$ cat config.mk
export PLATFORM = asap7
export DESIGN_NAME = fetch_sequencer_flat
export DESIGN_NICKNAME = d
export VERILOG_FILES = /design/src/rtl/fetch_sequencer_if.sv /design/src/rtl/fetch_sequencer.sv /design/src/flat_wrapper.sv
export SDC_FILE = /design/constraint.sdc
export NUM_CORES = 1
export LEC_CHECK = 0
export ABC_AREA = 1
export BUFFER_PORTS_ARGS = -buffer_cell BUFx4_ASAP7_75t_R
export CAP_MARGIN = 40
export CORE_MARGIN = 2
export CORE_UTILIZATION = 50
export CORNER = BC
export DETAILED_ROUTE_END_ITERATION = 10
export GPL_ROUTABILITY_DRIVEN = 0
export GPL_TIMING_DRIVEN = 0
export HOLD_SLACK_MARGIN = 5.0
export PLACE_DENSITY = 0.75
export SLEW_MARGIN = 20
export SYNTH_ARGS = -nofsm -noshare
export SYNTH_HDL_FRONTEND = slang
export SYNTH_SLANG_ARGS = --single-unit
$ cat constraint.sdc
# times in ps, capacitances in fF
create_clock -name clk -period 250 [get_ports clk]
set_input_delay 0 -clock clk [delete_from_list [all_inputs] [get_ports clk]]
set_output_delay 0 -clock clk [all_outputs]
set_load 1 [all_outputs]
$ cat src/rtl/fetch_sequencer_if.sv
// fetch_sequencer_if: instruction-memory fetch bus.
//   master (fetch side)  : drives imem_req, imem_addr; samples imem_rdata, imem_ready
//   slave  (memory side) : samples imem_req, imem_addr; drives imem_rdata, imem_ready
// A fetch is accepted on a rising edge where imem_req and imem_ready are both high.
interface fetch_sequencer_if #(
    parameter int ADDR_W = 32
);
    logic              imem_req;
    logic [ADDR_W-1:0] imem_addr;
    logic [31:0]       imem_rdata;
    logic              imem_ready;

    modport master (
        output imem_req,
        output imem_addr,
        input  imem_rdata,
        input  imem_ready
    );

    modport slave (
        input  imem_req,
        input  imem_addr,
        output imem_rdata,
        output imem_ready
    );
endinterface

$ cat src/rtl/fetch_sequencer.sv
// fetch_sequencer: instruction-fetch controller for the pipelined core.
// Owns the PC, issues word-aligned fetch addresses over the imem bus and
// maintains the IF/ID pipeline register. Handles hazard freeze, taken-branch
// redirect/flush and slow memory responses.
// Ports:
//   clk, rst       : clock, synchronous active-high reset
//   freeze         : hazard stall from ID, holds PC and IF/ID
//   branch_taken   : redirect from EX, flushes IF/ID
//   branch_addr    : redirect target byte address (low bits ignored)
//   imem           : fetch bus (master side)
//   if_valid       : IF/ID holds a real instruction
//   if_instr       : IF/ID instruction word
//   if_pc          : IF/ID PC+4 of that instruction
module fetch_sequencer #(
    parameter int              ADDR_W   = 32,
    parameter logic [ADDR_W-1:0] RESET_PC = 32'd0,
    parameter int              PC_STEP  = 4
) (
    input  logic                clk,
    input  logic                rst,
    input  logic                freeze,
    input  logic                branch_taken,
    input  logic [ADDR_W-1:0]   branch_addr,
    fetch_sequencer_if.master   imem,
    output logic                if_valid,
    output logic [31:0]         if_instr,
    output logic [ADDR_W-1:0]   if_pc
);

    typedef enum logic [0:0] {
        ST_FETCH = 1'b0,
        ST_HOLD  = 1'b1
    } state_t;

    // Clears the two byte-offset bits so every PC is word aligned.
    localparam logic [ADDR_W-1:0] ALIGN_MASK = ~(ADDR_W'(3));
    localparam logic [ADDR_W-1:0] STEP_W     = ADDR_W'(PC_STEP);

    state_t            state_r;
    state_t            state_next_s;
    logic [ADDR_W-1:0] pc_r;
    logic [ADDR_W-1:0] pc_seq_s;
    logic [ADDR_W-1:0] branch_aligned_s;
    logic [31:0]       hold_instr_r;
    logic              if_valid_r;
    logic [31:0]       if_instr_r;
    logic [ADDR_W-1:0] if_pc_r;
    logic              req_s;
    logic              accept_s;

    // Wraps modulo 2^ADDR_W by construction.
    assign pc_seq_s         = pc_r + STEP_W;
    assign branch_aligned_s = branch_addr & ALIGN_MASK;
    assign accept_s         = req_s & imem.imem_ready;

    assign if_valid = if_valid_r;
    assign if_instr = if_instr_r;
    assign if_pc    = if_pc_r;

    // State register.
    always_ff @(posedge clk) begin
        if (rst) begin
            state_r <= ST_FETCH;
        end else begin
            state_r <= state_next_s;
        end
    end

    // Next-state logic; a taken branch always returns to FETCH.
    always_comb begin
        state_next_s = state_r;
        if (branch_taken) begin
            state_next_s = ST_FETCH;
        end else begin
            case (state_r)
                ST_FETCH: begin
                    if (accept_s && freeze) begin
                        state_next_s = ST_HOLD;
                    end else begin
                        state_next_s = ST_FETCH;
                    end
                end
                ST_HOLD: begin
                    if (!freeze) begin
                        state_next_s = ST_FETCH;
                    end else begin
                        state_next_s = ST_HOLD;
                    end
                end
                default: state_next_s = ST_FETCH;
            endcase
        end
    end

    // Bus outputs: request only in FETCH and never while reset is asserted.
    always_comb begin
        req_s          = 1'b0;
        imem.imem_addr = pc_r & ALIGN_MASK;
        if (rst) begin
            req_s = 1'b0;
        end else if (state_r == ST_FETCH) begin
            req_s = 1'b1;
        end else begin
            req_s = 1'b0;
        end
        imem.imem_req = req_s;
    end

    // PC, IF/ID register and hold buffer; reset beats branch beats everything else.
    always_ff @(posedge clk) begin
        if (rst) begin
            pc_r         <= RESET_PC & ALIGN_MASK;
            if_valid_r   <= 1'b0;
            if_instr_r   <= 32'd0;
            if_pc_r      <= '0;
            hold_instr_r <= 32'd0;
        end else if (branch_taken) begin
            // Flush: any word accepted this cycle is dropped.
            pc_r         <= branch_aligned_s;
            if_valid_r   <= 1'b0;
            if_instr_r   <= 32'd0;
            if_pc_r      <= '0;
            hold_instr_r <= 32'd0;
        end else begin
            case (state_r)
                ST_FETCH: begin
                    if (accept_s) begin
                        if (freeze) begin
                            // Park the word until ID can take it.
                            hold_instr_r <= imem.imem_rdata;
                        end else begin
                            if_instr_r <= imem.imem_rdata;
                            if_pc_r    <= pc_seq_s;
                            if_valid_r <= 1'b1;
                            pc_r       <= pc_seq_s;
                        end
                    end else if (!freeze) begin
                        // Memory not ready: insert a bubble.
                        if_valid_r <= 1'b0;
                    end else begin
                        if_valid_r <= if_valid_r;
                    end
                end
                ST_HOLD: begin
                    if (!freeze) begin
                        if_instr_r <= hold_instr_r;
                        if_pc_r    <= pc_seq_s;
                        if_valid_r <= 1'b1;
                        pc_r       <= pc_seq_s;
                    end else begin
                        if_valid_r <= if_valid_r;
                    end
                end
                default: begin
                    if_valid_r <= 1'b0;
                end
            endcase
        end
    end

endmodule
$ cat src/flat_wrapper.sv
// flat-port wrapper written by rule: the top's interface ports become plain ports
module fetch_sequencer_flat 
#(
    parameter int              ADDR_W   = 32,
    parameter logic [ADDR_W-1:0] RESET_PC = 32'd0,
    parameter int              PC_STEP  = 4
)
  (clk, rst, freeze, branch_taken, branch_addr, if_valid, if_instr, if_pc, imem_imem_req, imem_imem_addr, imem_imem_rdata, imem_imem_ready);
  fetch_sequencer_if #(.ADDR_W(ADDR_W)) imem_i ();
  input  logic clk;
  input  logic rst;
  input  logic freeze;
  input  logic branch_taken;
  input  logic [ADDR_W-1:0] branch_addr;
  output logic if_valid;
  output logic [31:0] if_instr;
  output logic [ADDR_W-1:0] if_pc;
  output wire logic [$bits(imem_i.imem_req)-1:0] imem_imem_req;
  output wire logic [$bits(imem_i.imem_addr)-1:0] imem_imem_addr;
  input wire logic [$bits(imem_i.imem_rdata)-1:0] imem_imem_rdata;
  input wire logic [$bits(imem_i.imem_ready)-1:0] imem_imem_ready;
  assign imem_imem_req = imem_i.imem_req;
  assign imem_imem_addr = imem_i.imem_addr;
  assign imem_i.imem_rdata = imem_imem_rdata;
  assign imem_i.imem_ready = imem_imem_ready;
  fetch_sequencer #(.ADDR_W(ADDR_W), .RESET_PC(RESET_PC), .PC_STEP(PC_STEP)) u_core (.clk(clk), .rst(rst), .freeze(freeze), .branch_taken(branch_taken), .branch_addr(branch_addr), .imem(imem_i), .if_valid(if_valid), .if_instr(if_instr), .if_pc(if_pc));
endmodule
==> results of run 1 <==
-- Yosys cell counts, drive strengths merged --
library cell and number:
INV 111, AND2 36, AOI21 40, AND4 2
NAND3 5, AND3 32, BUF 52, OAI22 2
NAND2 129, OA21 32, NOR2 43, OA211 32
XOR2 5, NOR3 1, AOI22 7, OR4 16
AO21 44, TIELO 1, DFFHQN 126, OAI21 79
-- worst paths after layout --
check	endpoint	slack, ps	cells past startpoint
worst max-delay path	u_core.pc_r[24]	28	7
worst min-delay path	u_core.if_instr[29]	6	7
worst max register to register	u_core.pc_r[24]	28	7
worst min register to register	u_core.if_pc[23]	44	2
-- registers in the layout, indices dropped and copies added (netlist names) --
name                 flops
u_core.if_instr         32
u_core.if_valid          1
u_core.if_pc            30
u_core.pc_r             30
u_core.state_r           1
u_core.hold_instr_r     32
-- logic make-up (layout without fill, tap and decap cells) --
| family | Yosys count | in the layout | synth area share, % |
|---|---|---|---|
| buffers and inverters | 163 | 634 | 9.45 |
| other | 1 | 4 | 0.0451 |
| AND/OR/NAND/NOR | 264 | 264 | 25.0 |
| XOR/XNOR | 5 | 5 | 0.827 |
| flip-flops | 126 | 126 | 37.9 |
| AO/OA/AOI/OAI | 236 | 236 | 26.8 |
-- power by group --
part           switching [W]  internal (W)  leakage (nW)
registers          0.0000217      0.000789          20.7
clock network       0.000349      0.000781          6.90
logic               0.000156      0.000199          66.2
total               0.000527       0.00177          93.8
-- area by class of cell --
class                   count  area, sq um  share of cell area, %
clock buffers              28         6.72                   4.67
well taps                 100         2.92                   2.02
clock inverters             4        0.612                  0.425
tie cells                   4        0.175                  0.121
inverters                 111         4.93                   3.42
repair buffers            439         36.6                   25.4
flip-flops and latches    126         36.7                   25.5
multi-input cells         505         51.0                   35.4
plain buffers              52         4.24                   2.95
-- stage by stage --
step | utilization [%] | instances | hold WS (ps)
2_1_floorplan | - | 798 | 3.62
3_3_place_gp | 62.3 | 1057 | 22.0
3_5_place_dp | 62.3 | 1057 | 22.1
4_1_cts | 74.9 | 1310 | -30.8
5_1_grt | 77.2 | 1369 | 4.91
6_report | 77.2 | 1369 | 6.40
-- metal layers --
metal	vias up	share of wire (%)
M7	-	0
M6	0	0
M5	4	4.9
M4	126	9.9
M3	445	48
M2	4633	37
M1	3501	-
-- worst max-delay path, cell delays in order (launching register included) --
cell and delay, ps:
DFFHQNx1 54, NOR2x2 24, NAND2x2 19, NOR2x2 20
NAND2x1 24, NOR2x1 27, AND2x2 27, OAI21x1 10
-- what timing repair did --
action                                 4_1_cts  5_1_grt
setup buffers                                0        0
endpoints found under the hold margin      112       30
hold buffers                               221       59
==> out/results.tsv, run 1 <==
metric	value	unit
Worst-Margin Slew	84.1	ps
clk_skew	4.36	ps
Critical R2R Launch	u_core.pc_r[2]	
die height	17.9	um
PnR Total Power	0.00230	W
Synth top area share	37.9	%
grt M2 use	21.5	%
register area share after synthesis	37.9	%
Via density	6.36	
status	finished clean	
Worst EP required	301	ps
initial drt markers	130	
pre-CTS setup slack	28.8	ps
Syn. warnings	1	
area delta synth->final	48.5	%
FP Rows	50	
Cell Pwr Density	15900	nW/um^2
Netlist cell types	29	
WL M4	269	um
M3 usage	19.4	%
clock network latency to the later pin of the worst-skew pair	62	ps
routed via count	8709	
Initial Util	52.0	%
Bufs on Longest Clock Path	2	
Achievable Freq	4490	MHz
maxcap violations	0	
post-route DRC violation count	0	
M3 wire len	1290	um
critical path arrival	273	ps
largest net degree at the start of global routing	17	
LEAKAGE	93.8	nW
GR Util All Layers	9.92	%
leading cell type in the layout, fill and taps excluded	BUFx2	
worst setup path class	reg2reg	
Startpoint Class	flop	
Clock Pin Slew Worst Setup and Hold Paths	13	ps
cell count after synthesis	795	
aggregate routed wire length	2710	um
die width	17.9	um
most frequent cells in the layout	BUFx2, BUFx4, NAND2x1, DFFHQNx1, INVx1	
nature of the critical path endpoint	flop	
WL/cell	1.98	um
crit share post-route	89.0	%
VDD IR max	6.59	mV
H-tree Lvls	4	
layout cell share with drive strength beyond 1	50.1	%
Design Area, Final	144	sq um
antenna-violating nets left	0	
total grt overflow	0	
CTS root buffer	BUFx4	
first-pass GRT wire length	4130	um
minimum clock period	222	ps
FF+latch count, synth	126	
RSZ-0062 raised after global routing	false	
core footprint	187	sq um
TNS Setup	0	ps
n_diodes	0	
final setup violation count	0	
Top Ports	167	
CTS Buf Count	17	
CP max FO	6	
vias in the first global route	8119	
Synth Cell Area	97.0	sq um
hold wc startpoint	imem_imem_rdata[29]	
Worst slew margin	73.7	%
Pins Over Slew Limit	0	
cell taking the most area after synthesis	DFFHQNx1	
CTS tree	built	
hpwl dp	1860	um
grt M4 use	4.04	%
DP Area	116	sq um
Syn Area/Cell	0.122	sq um
fin nets	1325	
leading post-synthesis cells by cell area	DFFHQNx1, NAND2x1, OAI21x1, INVx1, AOI21x1	
setup ws final	27.5	ps
GRT Max-Usage Layer	M2	
Gates resized, CTS repair	0	
Fillers	924	
M2 WL	1020	um
IO Port Bufs	159	
Fin. Hold Viols	0	
Hold Path Class	in2reg	
Die Area	321	sq um
worst setup path start	u_core.pc_r[2]	
First-pass DRT Iterations	4	
# clock sinks	126	
No activity file was read; power rests on OpenSTA's default activity.
==> run 2, diff against run 1 <==
--- a/config.mk
+++ b/config.mk
@@ -5,17 +5,18 @@
 export SDC_FILE = /design/constraint.sdc
 export NUM_CORES = 1
 export LEC_CHECK = 0
-export ABC_AREA = 1
 export BUFFER_PORTS_ARGS = -buffer_cell BUFx4_ASAP7_75t_R
 export CAP_MARGIN = 40
+export CORE_ASPECT_RATIO = 0.7
 export CORE_MARGIN = 2
 export CORE_UTILIZATION = 50
 export CORNER = BC
+export CTS_BUF_LIST = BUFx2_ASAP7_75t_R
 export DETAILED_ROUTE_END_ITERATION = 10
 export GPL_ROUTABILITY_DRIVEN = 0
 export GPL_TIMING_DRIVEN = 0
 export HOLD_SLACK_MARGIN = 5.0
-export PLACE_DENSITY = 0.75
+export PLACE_DENSITY = 0.76
 export SLEW_MARGIN = 20
 export SYNTH_ARGS = -nofsm -noshare
 export SYNTH_HDL_FRONTEND = slang
==> out/results.tsv, run 2 <==
metric	value	unit	change
status	finished clean		unchanged
fin nets	1192		was 1,325
Worst-Margin Slew	57.7	ps	was 84.1 ps
GR Util All Layers	10.2	%	was 9.92%
worst setup path class	reg2reg		unchanged
TNS Setup	0	ps	unchanged
total grt overflow	0		unchanged
Synth async-reset ratio	0	%	unchanged
RSZ-0062 raised after global routing	false		unchanged
Synth Cell Area	88.5	sq um	was 97.0 sq um
Via density	6.97		was 6.36
H-tree Lvls	4		unchanged
WL/cell	2.21	um	was 1.98 um
Sw Ratio	29.7	%	was 23.0%
hpwl dp	1860	um	about the same
crit share post-route	98.1	%	was 89.0%
CTS Buf Count	17		unchanged
IO Port Bufs	158		was 159
pre-CTS setup slack	11.3	ps	was 28.8 ps
Worst slew margin	82.0	%	was 73.7%
post-route DRC violation count	0		unchanged
Hold Path Class	in2reg		unchanged
Achievable Freq	4080	MHz	was 4490 MHz
CP max FO	7		was 6
Syn Area/Cell	0.132	sq um	was 0.122 sq um
CP most frequent cell	OR5x1		was NOR2x2
# clock sinks	126		unchanged
hold wc startpoint	imem_imem_rdata[2]		was imem_imem_rdata[29]
antenna-violating nets left	0		unchanged
clock network latency to the later pin of the worst-skew pair	60	ps	was 62 ps
FF+latch count, synth	126		unchanged
minimum clock period	245	ps	was 222 ps
setup ws final	4.82	ps	was 27.5 ps
maxcap violations	0		unchanged
cell taking the most area after synthesis	DFFHQNx1		unchanged
cell count after synthesis	671		was 795
synth cell count leaders	DFFHQNx1, INVx1, NAND2x1, OA211x2, BUFx2		was DFFHQNx1, NAND2x1, INVx1, OAI21x1, AO21x1
die width	19.9	um	was 17.9 um
leading post-synthesis cells by cell area	DFFHQNx1, OA211x2, NAND2x1, AOI211x1, INVx1		was DFFHQNx1, NAND2x1, OAI21x1, INVx1, AOI21x1
core footprint	171	sq um	was 187 sq um
VDD IR max	6.18	mV	was 6.59 mV
Bufs on Longest Clock Path	2		unchanged
DP Area	107	sq um	was 116 sq um
critical path's largest stage delay	57	ps	was 54 ps
vias in the first global route	7577		was 8,119
initial drt markers	175		was 130
CTS tree	built		unchanged
nature of the critical path endpoint	flop		unchanged
Pins Over Slew Limit	0		unchanged
layout cell share with drive strength beyond 1	54.9	%	was 50.1%
first-pass GRT wire length	3920	um	was 4130 um
n_diodes	0		unchanged
Cell Pwr Density	12200	nW/um^2	was 15,900 nW/um^2
leading cell type in the layout, fill and taps excluded	BUFx2		unchanged
Worst EP required	309	ps	was 301 ps
FP Rows	40		was 50
worst setup path start	u_core.pc_r[20]		was u_core.pc_r[2]
Design Area, Final	129	sq um	was 144 sq um
area delta synth->final	46.1	%	was 48.5%
Top Ports	167		unchanged
Critical R2R Launch	u_core.pc_r[20]		was u_core.pc_r[2]
final setup violation count	0		unchanged
register area share after synthesis	41.5	%	was 37.9%
CTS root buffer	BUFx2		was BUFx4
die height	15.1	um	was 17.9 um
LEAKAGE	79.4	nW	was 93.8 nW
Fin. Hold Viols	0		unchanged
Initial Util	51.8	%	was 52.0%
worst path cell trace	OR5x1 > OR5x1 > OR4x1 > XNOR2x1 > AO32x1 > BUFx2		was NOR2x2 > NAND2x2 > NOR2x2 > NAND2x1 > NOR2x1 > AND2x2 > OAI21x1
Clock Pin Slew Worst Setup and Hold Paths	27	ps	was 13 ps
most frequently used flop master after synthesis	DFFHQNx1		unchanged
Startpoint Class	flop		unchanged
aggregate routed wire length	2690	um	was 2710 um
Syn. warnings	1		unchanged
Synth top area share	41.5	%	was 37.9%
routed via count	8480		was 8,709
Psw	0.000467	W	was 0.000527 W
internal power	0.00111	W	was 0.00177 W
clk_skew	4.65	ps	was 4.36 ps
Netlist cell types	31		was 29
most frequent cells in the layout	BUFx2, BUFx4, DFFHQNx1, INVx1, NAND2x1		was BUFx2, BUFx4, NAND2x1, DFFHQNx1, INVx1
count leader, synth	DFFHQNx1		
Clk network pwr share	27.3	%	was 49.2%
Slowest-stage cell, CP	DFFHQNx1		unchanged
Gate power share	21.2	%	was 15.5%
share of power burned in registers	51.5	%	was 35.3%
First-pass DRT Iterations	4		unchanged
Die Area	301	sq um	was 321 sq um
largest net degree at the start of global routing	17		unchanged
critical path arrival	304	ps	was 273 ps
==> run 2: power by group through the flow <==
stage | clock (W) | combinational (W) | sequential [W]
floorplan | 0 | 0.000143 | 0.000836
global placement | 0 | 0.000236 | 0.000839
detailed placement | 0 | 0.000238 | 0.000839
CTS | 0.000430 | 0.000301 | 0.000809
global route | 0.000458 | 0.000346 | 0.000812
finish | 0.000430 | 0.000333 | 0.000810
==> run 2: cells by family after synthesis <==
kind of cell | count (synthesis) | share of synthesized area (%)
AOI/OAI and AO/OA | 202 | 29.1
xor gates and xnor gates | 10 | 1.85
buffers and inverters | 159 | 9.92
DFF | 126 | 41.5
other | 1 | 0.0494
and+or+nand+nor | 173 | 17.6
==> run 2: per-stage QoR <==
step / instances / power [W] / util (%) / hold WS (ps)
3_5_place_dp: 912 / 0.00108 / 62.7 / 21.0
2_1_floorplan: 674 / 0.000978 / - / 2.34
3_3_place_gp: 912 / 0.00107 / 62.7 / 20.9
5_1_grt: 1216 / 0.00162 / 75.6 / 5.02
4_1_cts: 1134 / 0.00154 / 72.1 / -31.8
6_report: 1216 / 0.00157 / 75.6 / 10.1
==> run 2: final timing paths <==
path | to | slack, ps | depth (start not counted)
max | u_core.pc_r[31] | 5 | 6
min | u_core.if_instr[2] | 10 | 7
max reg2reg | u_core.pc_r[31] | 5 | 6
min reg2reg | u_core.if_pc[16] | 36 | 1
==> run 2: layer usage <==
layer / GRT usage [%] / part of all wire [%] / wire [um]
M2: 23.2 / 36 / 972
M3: 19.1 / 46 / 1230
M6: 0 / 0 / 0
M5: 3.26 / 4.5 / 121
M4: 4.21 / 13 / 359
M7: 0 / 0 / 0
==> run 2: critical path: cells and delay by family, from the launching register on <==
kind | cells | cell delay (ps)
xor gates and xnor gates | 1 | 21
DFF | 1 | 57
AOI/OAI and AO/OA | 1 | 24
buffers and inverters | 1 | 14
and+or+nand+nor | 3 | 128
==> run 2: timing repair <==
item	CTS	global route
endpoints found under the hold margin	111	99
resized for setup	0	0
setup buffers	0	0
hold buffers	190	82
==> run 2: cell type report <==
type	count	area (sq um)
Buffer	57	4.32
Clock buffer	19	1.39
Clock inverter	13	0.948
Fill cell	780	41.6
Inverter	102	4.46
Multi-Input combinational cell	385	42.9
Sequential cell	126	36.7
Tap cell	80	2.33
Tie cell	4	0.175
Timing Repair Buffer	430	36.0
==> run 3, diff against run 2 <==
--- a/config.mk
+++ b/config.mk
@@ -11,11 +11,12 @@
 export CORE_MARGIN = 2
 export CORE_UTILIZATION = 50
 export CORNER = BC
-export CTS_BUF_LIST = BUFx2_ASAP7_75t_R
+export CTS_BUF_LIST = BUFx16f_ASAP7_75t_R
 export DETAILED_ROUTE_END_ITERATION = 10
 export GPL_ROUTABILITY_DRIVEN = 0
 export GPL_TIMING_DRIVEN = 0
 export HOLD_SLACK_MARGIN = 5.0
+export MAX_ROUTING_LAYER = M5
 export PLACE_DENSITY = 0.76
 export SLEW_MARGIN = 20
 export SYNTH_ARGS = -nofsm -noshare
==> out/results.tsv, run 3 (same netlist as run 2, synthesis figures left out) <==
metric	value	unit	change
CP most frequent cell	OR5x1		unchanged
Achievable Freq	4060	MHz	was 4080 MHz
Worst EP required	289	ps	was 309 ps
routed via count	7923		was 8,480
Max Used Layer	M5		unchanged
H-tree Lvls	4		unchanged
total grt overflow	0		unchanged
WL/cell	2.32	um	was 2.21 um
initial drt markers	198		was 175
hold path cells	4		was 7
TNS Setup	0	ps	unchanged
antenna-violating nets left	0		unchanged
M3 wire len	1140	um	was 1230 um
die width	19.9	um	unchanged
post-route DRC violation count	0		unchanged
Pins Over Slew Limit	0		unchanged
critical path arrival	285	ps	was 304 ps
layout cell share with drive strength beyond 1	50.1	%	was 54.9%
CTS root buffer	BUFx16f		was BUFx2
Startpoint Class	flop		unchanged
Die Area	301	sq um	unchanged
Post-CTS Setup Bufs	0		unchanged
Bufs on Longest Clock Path	2		unchanged
fin nets	1083		was 1,192
Cell Pwr Density	17500	nW/um^2	was 12,200 nW/um^2
Worst slew margin	82.0	%	about the same
vias in the first global route	7519		was 7,577
leading cell type in the layout, fill and taps excluded	BUFx2		unchanged
worst path cell trace	OR5x1 > OR5x1 > OR4x1 > XNOR2x1 > AO32x1 > BUFx2		unchanged
CP max FO	7		unchanged
most frequent cells in the layout	BUFx2, BUFx4, DFFHQNx1, INVx1, NAND2x1		unchanged
CTS tree	built		unchanged
critical path's largest stage delay	52	ps	was 57 ps
Top Ports	167		unchanged
IO Port Bufs	158		unchanged
n_diodes	0		unchanged
hold wc startpoint	imem_imem_rdata[27]		was imem_imem_rdata[2]
core footprint	171	sq um	unchanged
Clock Pin Slew Worst Setup and Hold Paths	9	ps	was 27 ps
R2R Setup Slk	3	ps	was 5 ps
delay-heaviest family, CP	simple AND/OR/NAND/NOR gates		unchanged
clock network latency to the later pin of the worst-skew pair	48	ps	was 60 ps
First-pass DRT Iterations	4		unchanged
worst path bufs/invs	1		unchanged
r2r endpoint	u_core.pc_r[31]		unchanged
hold path endpoint	u_core.hold_instr_r[27]		was u_core.if_instr[2]
CTS Buf Count	17		unchanged
status	finished clean		unchanged
WP depth	6		unchanged
Hold Path Class	in2reg		unchanged
LEAKAGE	79.4	nW	about the same
final setup violation count	0		unchanged
nature of the critical path endpoint	flop		unchanged
largest net degree at the start of global routing	17		unchanged
WL M4	330	um	was 359 um
die height	15.1	um	unchanged
PnR Total Power	0.00221	W	was 0.00157 W
# clock sinks	126		unchanged
worst-case reg-to-reg path depth	6		unchanged
GR Util All Layers	13.2	%	was 10.2%
minimum clock period	247	ps	was 245 ps
RSZ-0062 raised after global routing	false		unchanged
worst setup path class	reg2reg		unchanged
crit share post-route	98.6	%	was 98.1%
hpwl dp	1860	um	unchanged
Fin. Hold Viols	0		unchanged
maxcap violations	0		unchanged
clk_skew	5.24	ps	was 4.65 ps
area delta synth->final	42.3	%	was 46.1%
VDD IR max	9.77	mV	was 6.18 mV
Initial Util	51.8	%	unchanged
Worst-Margin Slew	57.5	ps	was 57.7 ps
first-pass GRT wire length	3880	um	was 3920 um
Via density	7.16		was 6.97
Critical R2R Launch	u_core.pc_r[18]		was u_core.pc_r[20]
M2 WL	957	um	was 972 um
aggregate routed wire length	2570	um	was 2690 um
FP Rows	40		unchanged
Slowest-stage cell, CP	DFFHQNx1		unchanged
==> run 3: worst max path at each step <==
| stage | start | endpoint |
|---|---|---|
| after floorplan | u_core.pc_r[3] | u_core.pc_r[20] |
| after global placement | u_core.pc_r[3] | u_core.pc_r[20] |
| after global routing | u_core.pc_r[3] | u_core.pc_r[31] |
| after CTS | u_core.pc_r[3] | u_core.pc_r[31] |
| after detailed placement | u_core.pc_r[3] | u_core.pc_r[20] |
| final | u_core.pc_r[18] | u_core.pc_r[31] |
==> run 3: metal layers <==
metal | up-vias | GRT usage (%)
M1 | 3008 | -
M3 | 616 | 18.7
M6 | 0 | -
M4 | 120 | 3.66
M2 | 4179 | 23.3
M5 | 0 | 4.08
M7 | - | -
==> run 3: repair_timing <==
| action | CTS | global route |
|---|---|---|
| hold buffers | 162 | 1 |
| setup endpoints to repair | 0 | 1 |
| endpoints found under the hold margin | 97 | 1 |
| resized for setup | 0 | 2 |
==> run 3: report_power, final <==
group	internal, W	switching [W]	total, W
Combinational	0.000167	0.000127	0.000294
Sequential	0.000796	0.0000264	0.000822
Clock	0.000711	0.000383	0.00109
Total	0.00167	0.000537	0.00221
==> run 3: stage by stage <==
step	cells	util, %	worst slack, ps	hold WS, ps	instance area, sq um
after floorplan	674	-	30.6	2.34	88.6
after global placement	912	62.7	13.9	20.9	107
after detailed placement	912	62.7	11.3	21.0	107
after CTS	1106	73.6	6.28	5.04	126
after global routing	1107	73.7	1.10	5.21	126
final	1107	73.7	3.45	3.88	126
==> run 3: tightest hold or removal path: cells and delay by family <==
family | cells | cell delay (ps)
buf+inv | 3 | 41
compound gates | 1 | 21
==> run 3: area by class of cell <==
type	count	area, sq um
plain buffers	57	4.32
flip-flops and latches	126	36.8
inverters	102	4.46
tie cells	4	0.175
well taps	80	2.33
fillers	824	44.9
clock inverters	13	0.860
clock buffers	19	6.09
multi-input cells	385	42.9
repair buffers	321	28.0
